==> src/rtl/sarray_spm_bridge.sv <==
// Scratchpad responder for sarray: arbitrates ar/aw onto one single-port SRAM and returns
// read data through a credit-limited FIFO so r backpressure never loses a beat.
module sarray_spm_bridge #(
  parameter int unsigned ADDR_WIDTH = 32,
  parameter int unsigned DATA_WIDTH = 128,
  parameter int unsigned DEPTH      = 1024,
  parameter int unsigned RD_LAT     = 1,
  parameter int unsigned RSP_DEPTH  = 4
) (
  input  logic                     clk,
  input  logic                     rst,
  input  logic                     sarray_ar_valid_i,
  output logic                     sarray_ar_ready_o,
  input  logic [ADDR_WIDTH-1:0]    sarray_ar_addr_i,
  output logic                     sarray_r_valid_o,
  input  logic                     sarray_r_ready_i,
  output logic [DATA_WIDTH-1:0]    sarray_r_data_o,
  input  logic                     sarray_aw_valid_i,
  output logic                     sarray_aw_ready_o,
  input  logic [ADDR_WIDTH-1:0]    sarray_aw_addr_i,
  input  logic [DATA_WIDTH-1:0]    sarray_aw_data_i,
  output logic                     sram_en_o,
  output logic                     sram_we_o,
  output logic [$clog2(DEPTH)-1:0] sram_addr_o,
  output logic [DATA_WIDTH-1:0]    sram_wdata_o,
  input  logic [DATA_WIDTH-1:0]    sram_rdata_i,
  output logic                     idle_o
);
  localparam int unsigned IdxW = $clog2(DEPTH);
  localparam int unsigned OffW = $clog2(DATA_WIDTH / 8);
  localparam int unsigned PtrW = $clog2(RSP_DEPTH);
  localparam int unsigned CntW = $clog2(RSP_DEPTH + 1);

  typedef enum logic {GntRead = 1'b0, GntWrite = 1'b1} gnt_e;

  gnt_e                  last_grant_q;
  logic [CntW-1:0]       cnt_q, cnt_d;
  logic [RD_LAT-1:0]     pipe_q;
  logic [DATA_WIDTH-1:0] fifo_q [RSP_DEPTH];
  logic [PtrW-1:0]       wr_ptr_q, rd_ptr_q;
  logic [CntW-1:0]       occ_q, occ_d;

  logic                  rd_elig, wr_elig, rd_gnt, wr_gnt;
  logic                  rd_stage, push, pop;
  logic [ADDR_WIDTH-1:0] ar_word, aw_word;
  logic                  unused_word_bits;

  // Byte offset is dropped and indices above DEPTH wrap by truncation.
  assign ar_word          = sarray_ar_addr_i >> OffW;
  assign aw_word          = sarray_aw_addr_i >> OffW;
  assign unused_word_bits = ^{ar_word[ADDR_WIDTH-1:IdxW], aw_word[ADDR_WIDTH-1:IdxW]};

  assign rd_elig = sarray_ar_valid_i && (cnt_q < CntW'(RSP_DEPTH));
  assign wr_elig = sarray_aw_valid_i;

  always_comb begin
    rd_gnt = 1'b0;
    wr_gnt = 1'b0;
    if (!rst) begin
      if (rd_elig && wr_elig) begin
        wr_gnt = (last_grant_q == GntRead);
        rd_gnt = (last_grant_q == GntWrite);
      end else begin
        rd_gnt = rd_elig;
        wr_gnt = wr_elig;
      end
    end
  end

  assign sarray_ar_ready_o = rd_gnt;
  assign sarray_aw_ready_o = wr_gnt;

  assign rd_stage = sram_en_o && !sram_we_o;
  assign push     = pipe_q[RD_LAT-1];
  assign pop      = sarray_r_valid_o && sarray_r_ready_i;

  assign sarray_r_valid_o = (occ_q != '0);
  assign sarray_r_data_o  = fifo_q[rd_ptr_q];
  assign idle_o           = (cnt_q == '0) && !sram_en_o;

  // Credit covers a read from acceptance until its beat leaves the FIFO.
  always_comb begin
    cnt_d = cnt_q;
    if (rd_gnt && !pop) begin
      cnt_d = cnt_q + CntW'(1);
    end else if (!rd_gnt && pop) begin
      cnt_d = cnt_q - CntW'(1);
    end
  end

  always_comb begin
    occ_d = occ_q;
    if (push && !pop) begin
      occ_d = occ_q + CntW'(1);
    end else if (!push && pop) begin
      occ_d = occ_q - CntW'(1);
    end
  end

  always_ff @(posedge clk) begin
    if (rst) begin
      last_grant_q <= GntRead;
      cnt_q        <= '0;
      pipe_q       <= '0;
      sram_en_o    <= 1'b0;
      sram_we_o    <= 1'b0;
      sram_addr_o  <= '0;
      sram_wdata_o <= '0;
    end else begin
      if (rd_elig && wr_elig) begin
        last_grant_q <= wr_gnt ? GntWrite : GntRead;
      end
      cnt_q     <= cnt_d;
      pipe_q    <= (pipe_q << 1) | RD_LAT'(rd_stage);
      sram_en_o <= rd_gnt || wr_gnt;
      sram_we_o <= wr_gnt;
      if (wr_gnt) begin
        sram_addr_o  <= aw_word[IdxW-1:0];
        sram_wdata_o <= sarray_aw_data_i;
      end else if (rd_gnt) begin
        sram_addr_o <= ar_word[IdxW-1:0];
      end
    end
  end

  always_ff @(posedge clk) begin
    if (rst) begin
      wr_ptr_q <= '0;
      rd_ptr_q <= '0;
      occ_q    <= '0;
      for (int unsigned i = 0; i < RSP_DEPTH; i++) begin
        fifo_q[i] <= '0;
      end
    end else begin
      if (push) begin
        fifo_q[wr_ptr_q] <= sram_rdata_i;
        wr_ptr_q         <= wr_ptr_q + PtrW'(1);
      end
      if (pop) begin
        rd_ptr_q <= rd_ptr_q + PtrW'(1);
      end
      occ_q <= occ_d;
    end
  end

endmodule

==> config.mk <==
export PLATFORM = asap7
export DESIGN_NAME = sarray_spm_bridge
export DESIGN_NICKNAME = d
export VERILOG_FILES = /design/src/rtl/sarray_spm_bridge.sv
export SDC_FILE = /design/constraint.sdc
export NUM_CORES = 1
export LEC_CHECK = 0
export BUFFER_PORTS_ARGS = -buffer_cell BUFx2_ASAP7_75t_R
export CAP_MARGIN = 20
export CORE_MARGIN = 1
export CORE_UTILIZATION = 31
export CORNER = TC
export CTS_BUF_LIST = BUFx16f_ASAP7_75t_R
export CTS_CLUSTER_DIAMETER = 15
export DETAILED_ROUTE_END_ITERATION = 16
export PLACE_DENSITY = 0.52
export SETUP_SLACK_MARGIN = 30.0
export SYNTH_ARGS = -nofsm -noshare
export SYNTH_HDL_FRONTEND = slang
export SYNTH_SLANG_ARGS = --single-unit
export TNS_END_PERCENT = 30
==> constraint.sdc <==
# times in ps, capacitances in fF
create_clock -name clk -period 280 [get_ports clk]
set_input_delay 42 -clock clk [delete_from_list [all_inputs] [get_ports clk]]
set_output_delay 42 -clock clk [all_outputs]
set_load 0.5 [all_outputs]
Word level (Yosys, flattened, before mapping)
Memory sizes are Yosys's and may differ from the RTL's. A register that Yosys moved wholly into a read port is not among the register bits.
Index checks and enable logic that the tools add are counted.
Operators by class
  add/sub/neg operators: 6
  order comparisons: 1
  multiplexer cells: 21
  bitwise logic cells: 1
  reductions and logical operators: 21
Operators by type and width (number)
  2-to-1 mux 128 bit: 1
  OR reduction 128 bit: 1
  2-to-1 mux 10 bit: 2
  2-to-1 mux 3 bit: 4
  2-to-1 mux 1 bit: 11
  logical AND 1 bit: 9
  adder 3 x 1 -> 3 bit, second input constant: 2
  2-to-1 mux 2 bit: 3
  nonzero test 2 bit: 3
  subtractor 3 x 1 -> 3 bit, second input constant: 2
  zero test 1 bit: 5
  adder 2 x 1 -> 2 bit, second input constant: 2
  zero test 3 bit: 1
  less-than comparator 3 bit, second input constant: 1
  nonzero test 3 bit: 1
  logical OR 1 bit: 1
  NOT 1 bit: 1
Word-level totals
  register bits: 152
  RAM bits: 512
  input bits: 325
  output and inout bits: 272
  logic and storage cells: 61
  memories: 1
Memories
  fifo_q: words 4, bits a word 128, read ports 1, clocked after Yosys merged registers in 1, wr ports 4, line 39  | logic [DATA_WIDTH-1:0] fifo_q [RSP_DEPTH];

Longest topological paths before layout
Gate-level depths: netlist of the first run.
  word-level depth: 9
  mapped depth: 7
  depth with buffers taken out: 6

Worst setup path after synthesis of the first run
OpenSTA, ideal clock, no wires.
  path kind: flip-flop to output port
  from: reg (tool-made name)
  to: out sarray_r_data_o[100]
  arrival: 207.1 ps
  path slack: 30.9 ps
  stages on the path, launching flop included: 7
  buffers on the path: 3
  cell sequence: DFFHQNx1 BUFx2 BUFx3 BUFx2 NAND2x1 OA211x2 AO21x1
RTL lines
  end, declared: line 17  | output logic [DATA_WIDTH-1:0] sarray_r_data_o,

==> summary.md, run 1 <==
| Metric | Value |
|---|---|
| Status | `complete, but fails checks` |
| Failing checks | `setup timing` |
| Core footprint | `1390 µm²` |
| Yosys warns | `1` |
| Pins Over Slew Limit | `0` |
| Final net count | `roughly 4500` |
| Number of DRC markers in iteration 0 | `approximately 630` |
| Fmax achieved | `2.63 GHz` |
| Final hold slack | `12.1 ps` |
| RD Place Congestion | `roughly 0.60` |
| Peak VDD IR | `5780 µV` |
| HP Class | `input port to flip-flop` |
| CP required | `238 ps` |
| Worst Path Max Fanout | `17` |
| Post-Synthesis Cells | `between 3000 and 4000` |
| Post-synthesis sequential area ratio | `44.6%` |
| Clk buf depth | `3` |
| Max cap viols | `0` |
| First drt pass iteration count | `4` |
| Port buffer count | `between 500 and 600` |
| Synth Register Bits | `666` |
| Syn_nets | `approximately 3600` |
| Routed len/inst | `2.72 µm` |
| Clock period minus worst slack | `between 300 and 400 ps` |
| Setup violators final | `155` |
| TNS Setup | `-11547 ps` |
| Synth area leaders | `DFFHQNx1, OAI21x1, OA21x2, OA211x2, AO21x1` |
| Synth-to-layout area growth | `25.8%` |
| Hpwl dp | `between 7000 and 8000 µm` |
| Ports | `597` |
| H-tree depth | `2` |
| Design area | `548 µm²` |
| # DRC | `0` |
| Clock Pin Slew Worst Setup and Hold Paths | `16 ps` |
| Startpoint Class | `flip-flop` |
| Syn Area/Cell | `0.133 µm²` |
| Vias | `33800` |
| Yosys top cell area share | `between 40% and 50%` |
| Largest net degree at the start of global routing | `just under 80` |
| Pwr Density | `~13000 nW/µm²` |
| Crit end category | `output pin` |
| Fin crit share | `136%` |
| Final ANT Viol Nets | `0` |
| Latest clock arrival within the worst-skew pair | `85 ps` |
| Area after DPL | `477 µm²` |
| CTS tree | `built` |
| Hold path start | `sarray_aw_data_i[64]` |
| Arr. time, crit path | `338 ps` |
| Vias in the first global route | `between 20000 and 30000` |
| Leak | `609 nW` |
| Total gr overflow | `0` |
| Final WS setup | `-100 ps` |
| Vias per cell | `7.37` |
| DRT Wirelength | `12500 µm` |
| RSZ-0062 raised after global routing | `true` |
| Die X | `~39 µm` |
| Cell taking the most area after synthesis | `DFFHQNx1` |
| Total track usage | `a little under 9%` |
| Slew HR | `33.8%` |
| Synthesized area | `436 µm²` |
| Rows | `138` |
| Total CTS buffers | `42` |
| Diodes inserted | `0` |
| Setup WS pre-CTS | `-8.29 ps` |
| Die Span Y | `approximately 39 µm` |
| First-pass GRT wire length | `between 15000 and 20000 µm` |
| CP Class | `flip-flop to output pin` |
| Worst R2R Start | `cnt_q[2]` |
| Initial core utilization | `31.3%` |
| CTS root buffer | `BUFx16f` |
| Fin Clk Skew | `approximately 9.4 ps` |
| Synth cell types | `27` |
| Final Hold Vio Count | `0` |
| Share of cells above drive strength 1 | `about half` |
| # clock sinks | `666` |
| Worst-margin pin slew | `212 ps` |
| DIE AREA | `1560 µm²` |
==> layout make-up <==
cell class,count,area [µm²]
fill,6773,846
multi-input combinational,1892,196
sequential,666,194
timing repair buffer,1199,112
inverter,405,17.9
clock buffer,44,14.1
tap,346,10.1
clock inverter,34,3.75
==> worst max-delay path: stages, from the launching register on <==
cell and delay (ps):
DFFHQNx3 66, BUFx6f 25, BUFx12f 27, BUFx12f 25
NAND2x1 10, OA211x2 35, AO21x1 29, BUFx3 22
==> through the flow <==
| step | power [mW] | instances | utilization [%] |
|---|---|---|---|
| after global routing | 7.06 | 4586 | 39.3 |
| after floorplan | 4.04 | 3271 | - |
| after global placement | 4.45 | 4007 | 34.2 |
| after CTS | 6.85 | 4521 | 38.4 |
| final | 6.87 | 4586 | 39.3 |
| after detailed placement | 4.45 | 4007 | 34.2 |
==> cells by family (layout without fill, tap and decap cells) <==
| group | after synthesis | in the layout | synth area share (%) |
|---|---|---|---|
| AOI/OAI and AO/OA | 1436 | 1436 | 35.3 |
| xor gates and xnor gates | 9 | 9 | 0.335 |
| buffers and inverters | 713 | 1682 | 10.7 |
| DFF | 666 | 666 | 44.6 |
| and+or+nand+nor | 447 | 447 | 9.06 |
==> per-layer routing <==
metal / global-route usage [%] / routed length [µm] / vias to the layer above
M3: 17.0 / 5650 / 1727
M1: - / - / 13000
M7: 0 / 0 / -
M6: 0 / 0 / 0
M4: 3.36 / 1260 / 339
M5: 1.93 / 387 / 4
M2: 21.5 / 5160 / 18700
==> where the power goes <==
part	internal [mW]	leakage [nW]	switching (mW)
clock	1.14	25.6	1.13
combinational	0.787	436	0.690
sequential	3.05	148	0.0852
total	4.97	609	1.90
==> synth_stat cells, drive strengths merged <==
cell type,number
DFFHQN,666
INV,405
OA21,386
OAI21,386
BUF,308
AO21,269
OA211,266
NAND2,145
OR2,139
AO32,129
NOR2,128
AND2,13
AND3,6
XNOR2,6
OR3,5
OR4,5
AND4,4
XOR2,3
AND5,1
NAND3,1
==> flip-flops by register name, summed over array words and instances, names as in the netlist, named ones only <==
name / flops
fifo_q: 512
sram_wdata_o: 128
sram_addr_o: 10
cnt_q: 3
occ_q: 3
rd_ptr_q: 2
wr_ptr_q: 2
last_grant_q: 1
pipe_q: 1
sram_en_o: 1
sram_we_o: 1
==> what timing repair did <==
action,in CTS,in global routing
pin swaps,10,24
endpoints found under the setup margin,476,774
gates cloned,31,32
setup buffers,17,33
hold buffers,388,0
gates resized for setup,133,114
endpoints found under the hold margin,634,0
==> cells in the final DEF (no fill, tap or decap), types with 42 or more instances in the layout <==
cell type / instances
AO21x1: 267
AO32x1: 129
BUFx12f: 42
BUFx16f: 61
BUFx2: 882
BUFx3: 133
BUFx6f: 94
DFFHQNx1: 663
INVx1: 404
NAND2x1: 137
NOR2x1: 127
OA211x2: 266
OA21x2: 386
OAI21x1: 386
OR2x2: 138
==> path summary, 6_finish.rpt <==
kind	cells past startpoint	end	slack, ps
worst max-delay path	7	sarray_r_data_o[7]	-100
worst min-delay path	3	sram_wdata_o[64]	12
worst max register to register	9	sram_wdata_o[63]	-7
worst min register to register	1	pipe_q	53
Note: power is estimated with default switching activity, not from simulation.
==> inputs of run 2 (changes only) <==
--- a/config.mk
+++ b/config.mk
@@ -6,7 +6,7 @@
 export NUM_CORES = 1
 export LEC_CHECK = 0
 export BUFFER_PORTS_ARGS = -buffer_cell BUFx2_ASAP7_75t_R
-export CAP_MARGIN = 20
+export CAP_MARGIN = 10
 export CORE_MARGIN = 1
 export CORE_UTILIZATION = 31
 export CORNER = TC
==> constraint.sdc (replaced) <==
# times in ps, capacitances in fF
create_clock -name clk -period 280 [get_ports clk]
set_input_delay 42 -clock clk [delete_from_list [all_inputs] [get_ports clk]]
set_output_delay 42 -clock clk [all_outputs]
set_load 1 [all_outputs]
==> run 2 against run 1 <==
Against the previous run: the flow still finishes with violations (setup timing); clock skew fell by 0.91 ps; via count fell by 3.2%; worst hold slack got worse by 0.76 ps; core utilization fell by 0.93 points; count of clock-buffer cells in the layout rose by 1; final cell count fell by 1.5%; setup slack improved by 4.0 ps; routed wire length fell by 5.4%; critical endpoint is now sarray_r_data_o[23].
==> summary.md, run 2 (same netlist as run 1, synthesis figures left out) <==
| Metric | Value |
|---|---|
| Routed len/inst | `2.61 µm (was 2.72 µm)` |
| CP cell instances | `BUFx6f > BUFx10 > OA211x2 > AO21x1 > BUFx2 (was BUFx6f > BUFx12f > BUFx12f > NAND2x1 > OA211x2 > AO21x1 > BUFx3)` |
| Diodes inserted | `0 (unchanged)` |
| Crit end category | `output pin (unchanged)` |
| Internal power | `4.92 mW (was 4.97 mW)` |
| Multi-input logic area | `195 µm² (was 196 µm²)` |
| Failing checks | `setup timing (unchanged)` |
| Worst Path Max Fanout | `25 (was 17)` |
| Total CTS buffers | `42 (unchanged)` |
| Die Span Y | `39.5 µm (unchanged)` |
| NetSw | `1.87 mW (was 1.90 mW)` |
| Fmax achieved | `2.66 GHz (was 2.63 GHz)` |
| Sw frac | `27.5% (was 27.7%)` |
| Flip-flop and latch area | `194 µm² (about the same)` |
| RD Place Congestion | `0.584 (was 0.596)` |
| Rows | `138 (unchanged)` |
| Final Hold Vio Count | `0 (unchanged)` |
| CP max stage cell | `DFFHQNx3 (unchanged)` |
| Clk buf depth | `3 (unchanged)` |
| First-pass GRT wire length | `16900 µm (was 17700 µm)` |
| Largest register FFs | `512 (unchanged)` |
| Worst R2R Start | `wr_ptr_q[0] (was cnt_q[2])` |
| FF-to-FF End | `fifo_q[1][86] (was sram_wdata_o[63])` |
| # clock sinks | `666 (unchanged)` |
| CTS root buffer | `BUFx16f (unchanged)` |
| Max incr delay on CP | `76 ps (was 66 ps)` |
| Leak | `582 nW (was 609 nW)` |
| Placed Cells | `4015 (was 4007)` |
| Vias | `32700 (was 33800)` |
| Hold path depth | `4 (was 3)` |
| Buffers & Inverters on Critical Path | `3 (was 4)` |
| Core footprint | `1390 µm² (unchanged)` |
| TNS Setup | `-10862 ps (was -11547 ps)` |
| # DRC | `0 (unchanged)` |
| Initial core utilization | `31.3% (unchanged)` |
| Final net count | `4462 (was 4531)` |
| Latest clock arrival within the worst-skew pair | `85 ps (about the same)` |
| HP Class | `input port to flip-flop (unchanged)` |
| Vias per cell | `7.24 (was 7.37)` |
| Ports | `597 (unchanged)` |
| Total gr overflow | `0 (unchanged)` |
| Port buffer count | `552 (unchanged)` |
| CP required | `238 ps (about the same)` |
| Largest net degree at the start of global routing | `119 (was 79)` |
| Pins Over Slew Limit | `0 (unchanged)` |
| Clock period minus worst slack | `376 ps (was 380 ps)` |
| Die X | `39.5 µm (unchanged)` |
| Fin Clk Skew | `8.53 ps (was 9.44 ps)` |
| Commonest non-fill, non-tap cell in the layout | `BUFx2 (unchanged)` |
| Synth-to-layout area growth | `22.8% (was 25.8%)` |
| Largest register by flop count | `fifo_q (unchanged)` |
| Number of DRC markers in iteration 0 | `588 (was 631)` |
| Worst-margin pin slew | `214 ps (was 212 ps)` |
| CP Class | `flip-flop to output pin (unchanged)` |
| Clk pwr share | `33.1% (was 32.9%)` |
| CTS tree | `built (unchanged)` |
| Startpoint Class | `flip-flop (unchanged)` |
| Most frequent cells in the layout | `BUFx2, DFFHQNx1, INVx1, OA21x2, OAI21x1 (unchanged)` |
| Final ANT Viol Nets | `0 (unchanged)` |
| H-tree depth | `2 (unchanged)` |
| Setup violators final | `130 (was 155)` |
| First drt pass iteration count | `4 (unchanged)` |
| Hold path endpoint | `occ_q[2] (was sram_wdata_o[64])` |
| DRT Wirelength | `11800 µm (was 12500 µm)` |
| Cells on worst reg2reg path | `7 (was 9)` |
| Total track usage | `8.49% (was 8.93%)` |
| Hold path start | `sarray_r_ready_i (was sarray_aw_data_i[64])` |
| Peak VDD IR | `6530 µV (was 5780 µV)` |
| Setup slack, reg-to-reg | `2 ps (was -7 ps)` |
| Share of cells above drive strength 1 | `48.7% (was 49.7%)` |
| Pwr Density | `12700 nW/µm² (was 12500 nW/µm²)` |
| Hpwl dp | `7780 µm (was 7760 µm)` |
| Comb pwr share | `20.8% (was 21.5%)` |
| Clock Pin Slew Worst Setup and Hold Paths | `15 ps (was 16 ps)` |
| FILL cells | `6755 (was 6773)` |
| Fin crit share | `134% (was 136%)` |
| Vias in the first global route | `28900 (was 29600)` |
| Non-filler cells, final | `4516 (was 4586)` |
| Final WS setup | `-96.2 ps (was -100 ps)` |
| Top flop regs | `fifo_q: 512 flops, sram_wdata_o: 128 flops, sram_addr_o: 10 flops (unchanged)` |
| Status | `complete, but fails checks (unchanged)` |
| Slew HR | `33.2% (was 33.8%)` |
| Sequential share of power | `46.1% (was 45.6%)` |
| Arr. time, crit path | `334 ps (was 338 ps)` |
| Max cap viols | `0 (unchanged)` |
| DIE AREA | `1560 µm² (unchanged)` |
| CP delay by family, top | `buffers and inverters (unchanged)` |
| RSZ-0062 raised after global routing | `true (unchanged)` |
run 2: final cells by class:
class	instances	share of cell area, %
Clock buffer	45	2.70
Clock inverter	32	0.610
Inverter	405	3.35
Multi-Input combinational cell	1892	36.5
Sequential cell	666	36.3
Tap cell	346	1.89
Timing Repair Buffer	1130	18.7
run 2: power groups by stage:
| stage | logic, mW | registers [mW] | clock network [mW] |
|---|---|---|---|
| after floorplan | 0.852 | 3.22 | 0 |
| after global placement | 1.26 | 3.23 | 0 |
| after detailed placement | 1.26 | 3.23 | 0 |
| after CTS | 1.39 | 3.14 | 2.29 |
| after global routing | 1.49 | 3.13 | 2.37 |
| final | 1.41 | 3.14 | 2.25 |
run 2: what timing repair did:
item / CTS / global route
endpoints found under the setup margin: 414 / 628
setup buffers: 4 / 32
gates cloned: 1 / 23
hold buffers: 364 / 0
resized for setup: 82 / 86
pin swaps: 2 / 7
hold endpoints to repair: 610 / 0
run 2: how the worst max path moves through the flow:
stage | cells past startpoint | endpoint | startpoint
finish | 5 | sarray_r_data_o[23] | flip-flop
global route | 7 | sarray_r_data_o[84] | flip-flop
CTS | 7 | sarray_r_data_o[108] | flip-flop
detailed placement | 7 | sarray_r_data_o[94] | flip-flop
global placement | 7 | sarray_r_data_o[69] | flip-flop
floorplan | 6 | sarray_r_data_o[100] | flip-flop
run 2: worst register-to-register path, stage delays in order, from the launching register on:
cell	delay (ps)
DFFHQNx1	57
BUFx3	26
OR4x1	46
BUFx6f	25
BUFx12f	20
BUFx4	54
OAI21x1	12
OA21x2	25
run 2: layer usage:
| metal | GRT usage [%] | wire length (µm) | up-vias |
|---|---|---|---|
| M1 | - | - | 12900 |
| M2 | 20.5 | 4920 | 17900 |
| M3 | 15.9 | 5290 | 1597 |
| M4 | 3.33 | 1190 | 322 |
| M5 | 1.93 | 385 | 8 |
| M6 | 0 | 1 | 0 |
| M7 | 0 | 0 | - |
run 2: stage by stage:
stage	worst slack, ps	instance area, µm²	power [mW]	utilization (%)	hold slack [ps]
3_3_place_gp	-10.1	477	4.48	34.2	54.8
6_report	-96.2	535	6.80	38.4	11.3
2_1_floorplan	28.8	436	4.07	-	49.0
3_5_place_dp	-11.2	477	4.49	34.2	54.0
4_1_cts	-105	525	6.82	37.6	0.0833
5_1_grt	-110	535	7.00	38.4	1.24
==> inputs of run 3 (changes only) <==
--- a/config.mk
+++ b/config.mk
@@ -8,12 +8,12 @@
 export BUFFER_PORTS_ARGS = -buffer_cell BUFx2_ASAP7_75t_R
 export CAP_MARGIN = 10
 export CORE_MARGIN = 1
-export CORE_UTILIZATION = 31
+export CORE_UTILIZATION = 50
 export CORNER = TC
 export CTS_BUF_LIST = BUFx16f_ASAP7_75t_R
 export CTS_CLUSTER_DIAMETER = 15
 export DETAILED_ROUTE_END_ITERATION = 16
-export PLACE_DENSITY = 0.52
+export PLACE_DENSITY = 0.75
 export SETUP_SLACK_MARGIN = 30.0
 export SYNTH_ARGS = -nofsm -noshare
 export SYNTH_HDL_FRONTEND = slang
==> constraint.sdc (replaced) <==
# times in ps, capacitances in fF
create_clock -name clk -period 419 [get_ports clk]
set_input_delay 62.85 -clock clk [delete_from_list [all_inputs] [get_ports clk]]
set_output_delay 62.85 -clock clk [all_outputs]
set_load 1 [all_outputs]
==> run 3 against run 2 <==
Against the previous run: global-route usage rose by 2.6 points; critical path type unchanged; sequential cell count did not move; final cell count fell by 13%; the flow finishes with violations (slew limit); critical endpoint is now sarray_r_data_o[84]; core utilization rose by 17 points.
==> summary.md, run 3 (same netlist as run 1, synthesis figures left out) <==
| Metric | Value |
|---|---|
| Setup violators final | `0 (was 130)` |
| Initial core utilization | `50.2% (was 31.3%)` |
| Fin Clk Skew | `7.13 ps (was 8.53 ps)` |
| HP Class | `input port to flip-flop (unchanged)` |
| Synth-to-layout area growth | `10.7% (was 22.8%)` |
| Most frequent cells in the layout | `DFFHQNx1, BUFx2, INVx1, OA21x2, OAI21x1 (was BUFx2, DFFHQNx1, INVx1, OA21x2, OAI21x1)` |
| Total track usage | `11.1% (was 8.49%)` |
| Ports | `597 (unchanged)` |
| FILL cells | `4383 (was 6755)` |
| DIE AREA | `994 µm² (was 1560 µm²)` |
| Clock period minus worst slack | `397 ps` |
| RD Place Congestion | `0.601 (was 0.584)` |
| Largest register FFs | `512 (unchanged)` |
| Die X | `31.5 µm (was 39.5 µm)` |
| Fin crit share | `94.7%` |
| TNS Setup | `0 ps (was -10862 ps)` |
| Hold path depth | `2 (was 4)` |
| Diodes inserted | `0 (unchanged)` |
| Failing checks | `slew limit (was setup timing)` |
| Pwr Total | `4.30 mW (was 6.80 mW)` |
| CP max stage cell | `DFFHQNx3 (unchanged)` |
| Arr. time, crit path | `334 ps (about the same)` |
| FF-to-FF End | `sram_wdata_o[25] (was fifo_q[1][86])` |
| CP required | `356 ps (was 238 ps)` |
| Status | `complete, but fails checks (unchanged)` |
| Vias per cell | `7.76 (was 7.24)` |
| Leak | `497 nW (was 582 nW)` |
| Largest register by flop count | `fifo_q (unchanged)` |
| # DRC | `0 (unchanged)` |
| Worst Path Max Fanout | `40 (was 25)` |
| Buffers & Inverters on Critical Path | `3 (unchanged)` |
| Total CTS buffers | `37 (was 42)` |
| Max incr delay on CP | `84 ps (was 76 ps)` |
| Final Hold Vio Count | `0 (unchanged)` |
| Rows | `109 (was 138)` |
| Final ANT Viol Nets | `0 (unchanged)` |
| Crit end category | `output pin (unchanged)` |
| Fmax achieved | `2.52 GHz` |
| CTS root buffer | `BUFx16f (unchanged)` |
| Latest clock arrival within the worst-skew pair | `79 ps (was 85 ps)` |
| Pins Over Slew Limit | `22 (was 0)` |
| Largest net degree at the start of global routing | `139 (was 119)` |
| Worst-margin pin slew | `340 ps (was 214 ps)` |
| CP cell instances | `BUFx12f > BUFx10 > OA211x2 > AO21x1 > BUFx2 (was BUFx6f > BUFx10 > OA211x2 > AO21x1 > BUFx2)` |
| Port buffer count | `552 (unchanged)` |
| Hpwl dp | `6270 µm (was 7780 µm)` |
| Peak VDD IR | `3770 µV (was 6530 µV)` |
| Top flop regs | `fifo_q: 512 flops, sram_wdata_o: 128 flops, sram_addr_o: 10 flops (unchanged)` |
| First drt pass iteration count | `4 (unchanged)` |
| Vias | `30600 (was 32700)` |
| Max cap viols | `0 (unchanged)` |
| CP delay by family, top | `flip-flops (was buffers and inverters)` |
| Core footprint | `868 µm² (was 1390 µm²)` |
| Vias in the first global route | `26600 (was 28900)` |
| Worst R2R Start | `cnt_q[2] (was wr_ptr_q[0])` |
| Routed len/inst | `2.41 µm (was 2.61 µm)` |
| Share of cells above drive strength 1 | `41.5% (was 48.7%)` |
| DRT Wirelength | `9470 µm (was 11800 µm)` |
| RSZ-0062 raised after global routing | `true (unchanged)` |
| CP Class | `flip-flop to output pin (unchanged)` |
| Final net count | `3962 (was 4462)` |
| First-pass GRT wire length | `14300 µm (was 16900 µm)` |
| # clock sinks | `666 (unchanged)` |
| Setup slack, reg-to-reg | `74 ps (was 2 ps)` |
| Cells on worst reg2reg path | `5 (was 7)` |
| Number of DRC markers in iteration 0 | `882 (was 588)` |
| Slew HR | `-6.19% (was 33.2%)` |
| CTS tree | `built (unchanged)` |
| H-tree depth | `2 (unchanged)` |
| Clock Pin Slew Worst Setup and Hold Paths | `18 ps (was 15 ps)` |
| Die Span Y | `31.5 µm (was 39.5 µm)` |
| Hold path start | `sram_rdata_i[126] (was sarray_r_ready_i)` |
| Hold path endpoint | `fifo_q[3][126] (was occ_q[2])` |
| Total gr overflow | `0 (unchanged)` |
| Commonest non-fill, non-tap cell in the layout | `DFFHQNx1 (was BUFx2)` |
| Clk buf depth | `3 (unchanged)` |
| Pwr Density | `8920 nW/µm² (was 12700 nW/µm²)` |
| Startpoint Class | `flip-flop (unchanged)` |
==> run 3: per-layer routing <==
metal / routed length [µm] / vias to the layer above / track usage, %
M1: - / 11800 / -
M2: 3480 / 16500 / 25.9
M3: 4220 / 1822 / 20.6
M4: 1340 / 342 / 4.96
M5: 427 / 4 / 3.04
M6: 0 / 0 / 0
M7: 0 / - / 0
==> run 3: worst max-delay path by stage <==
stage	to	cells after the start	start
finish	sarray_r_data_o[84]	5	flip-flop
global placement	sarray_r_data_o[119]	4	flip-flop
global route	sarray_r_data_o[84]	5	flip-flop
floorplan	sarray_r_data_o[100]	6	flip-flop
detailed placement	sarray_r_data_o[119]	4	flip-flop
CTS	sarray_r_data_o[41]	6	flip-flop
==> run 3: report_power, final <==
part | total (mW) | switching, mW | internal, mW | leakage (nW)
combinational | 0.802 | 0.411 | 0.391 | 326
sequential | 2.10 | 0.0631 | 2.03 | 148
clock | 1.40 | 0.677 | 0.725 | 23.7
total | 4.30 | 1.15 | 3.15 | 497
==> run 3: area by class of cell <==
| cell class | instances | area, µm² | share of cell area, % |
|---|---|---|---|
| multi-input cells | 1892 | 195 | 40.4 |
| flip-flops and latches | 666 | 194 | 40.3 |
| repair buffers | 634 | 51.6 | 10.7 |
| inverters | 405 | 17.9 | 3.71 |
| clock buffers | 43 | 13.8 | 2.86 |
| well taps | 273 | 7.96 | 1.65 |
| clock inverters | 24 | 1.87 | 0.387 |
| repair inverters | 1 | 0.0875 | 0.0181 |
==> run 3: through the flow <==
step	cells	hold WS [ps]	utilization, %	setup slack (ps)	area [µm²]
after floorplan	3271	53.0	-	147	436
after global placement	3861	54.8	53.5	68.6	464
after detailed placement	3861	55.3	53.5	70.5	464
after CTS	3936	0.208	55.5	22.7	482
after global routing	3938	0.438	55.6	9.72	482
final	3938	6.27	55.6	22.2	482
==> run 3: repair_timing <==
| action | CTS | global route |
|---|---|---|
| hold endpoints to repair | 4 | 0 |
| gates cloned | 1 | 1 |
| pin swaps | 5 | 4 |
| endpoints found under the setup margin | 128 | 129 |
| hold buffers | 4 | 0 |
| gates resized for setup | 28 | 10 |
| setup buffers | 3 | 1 |
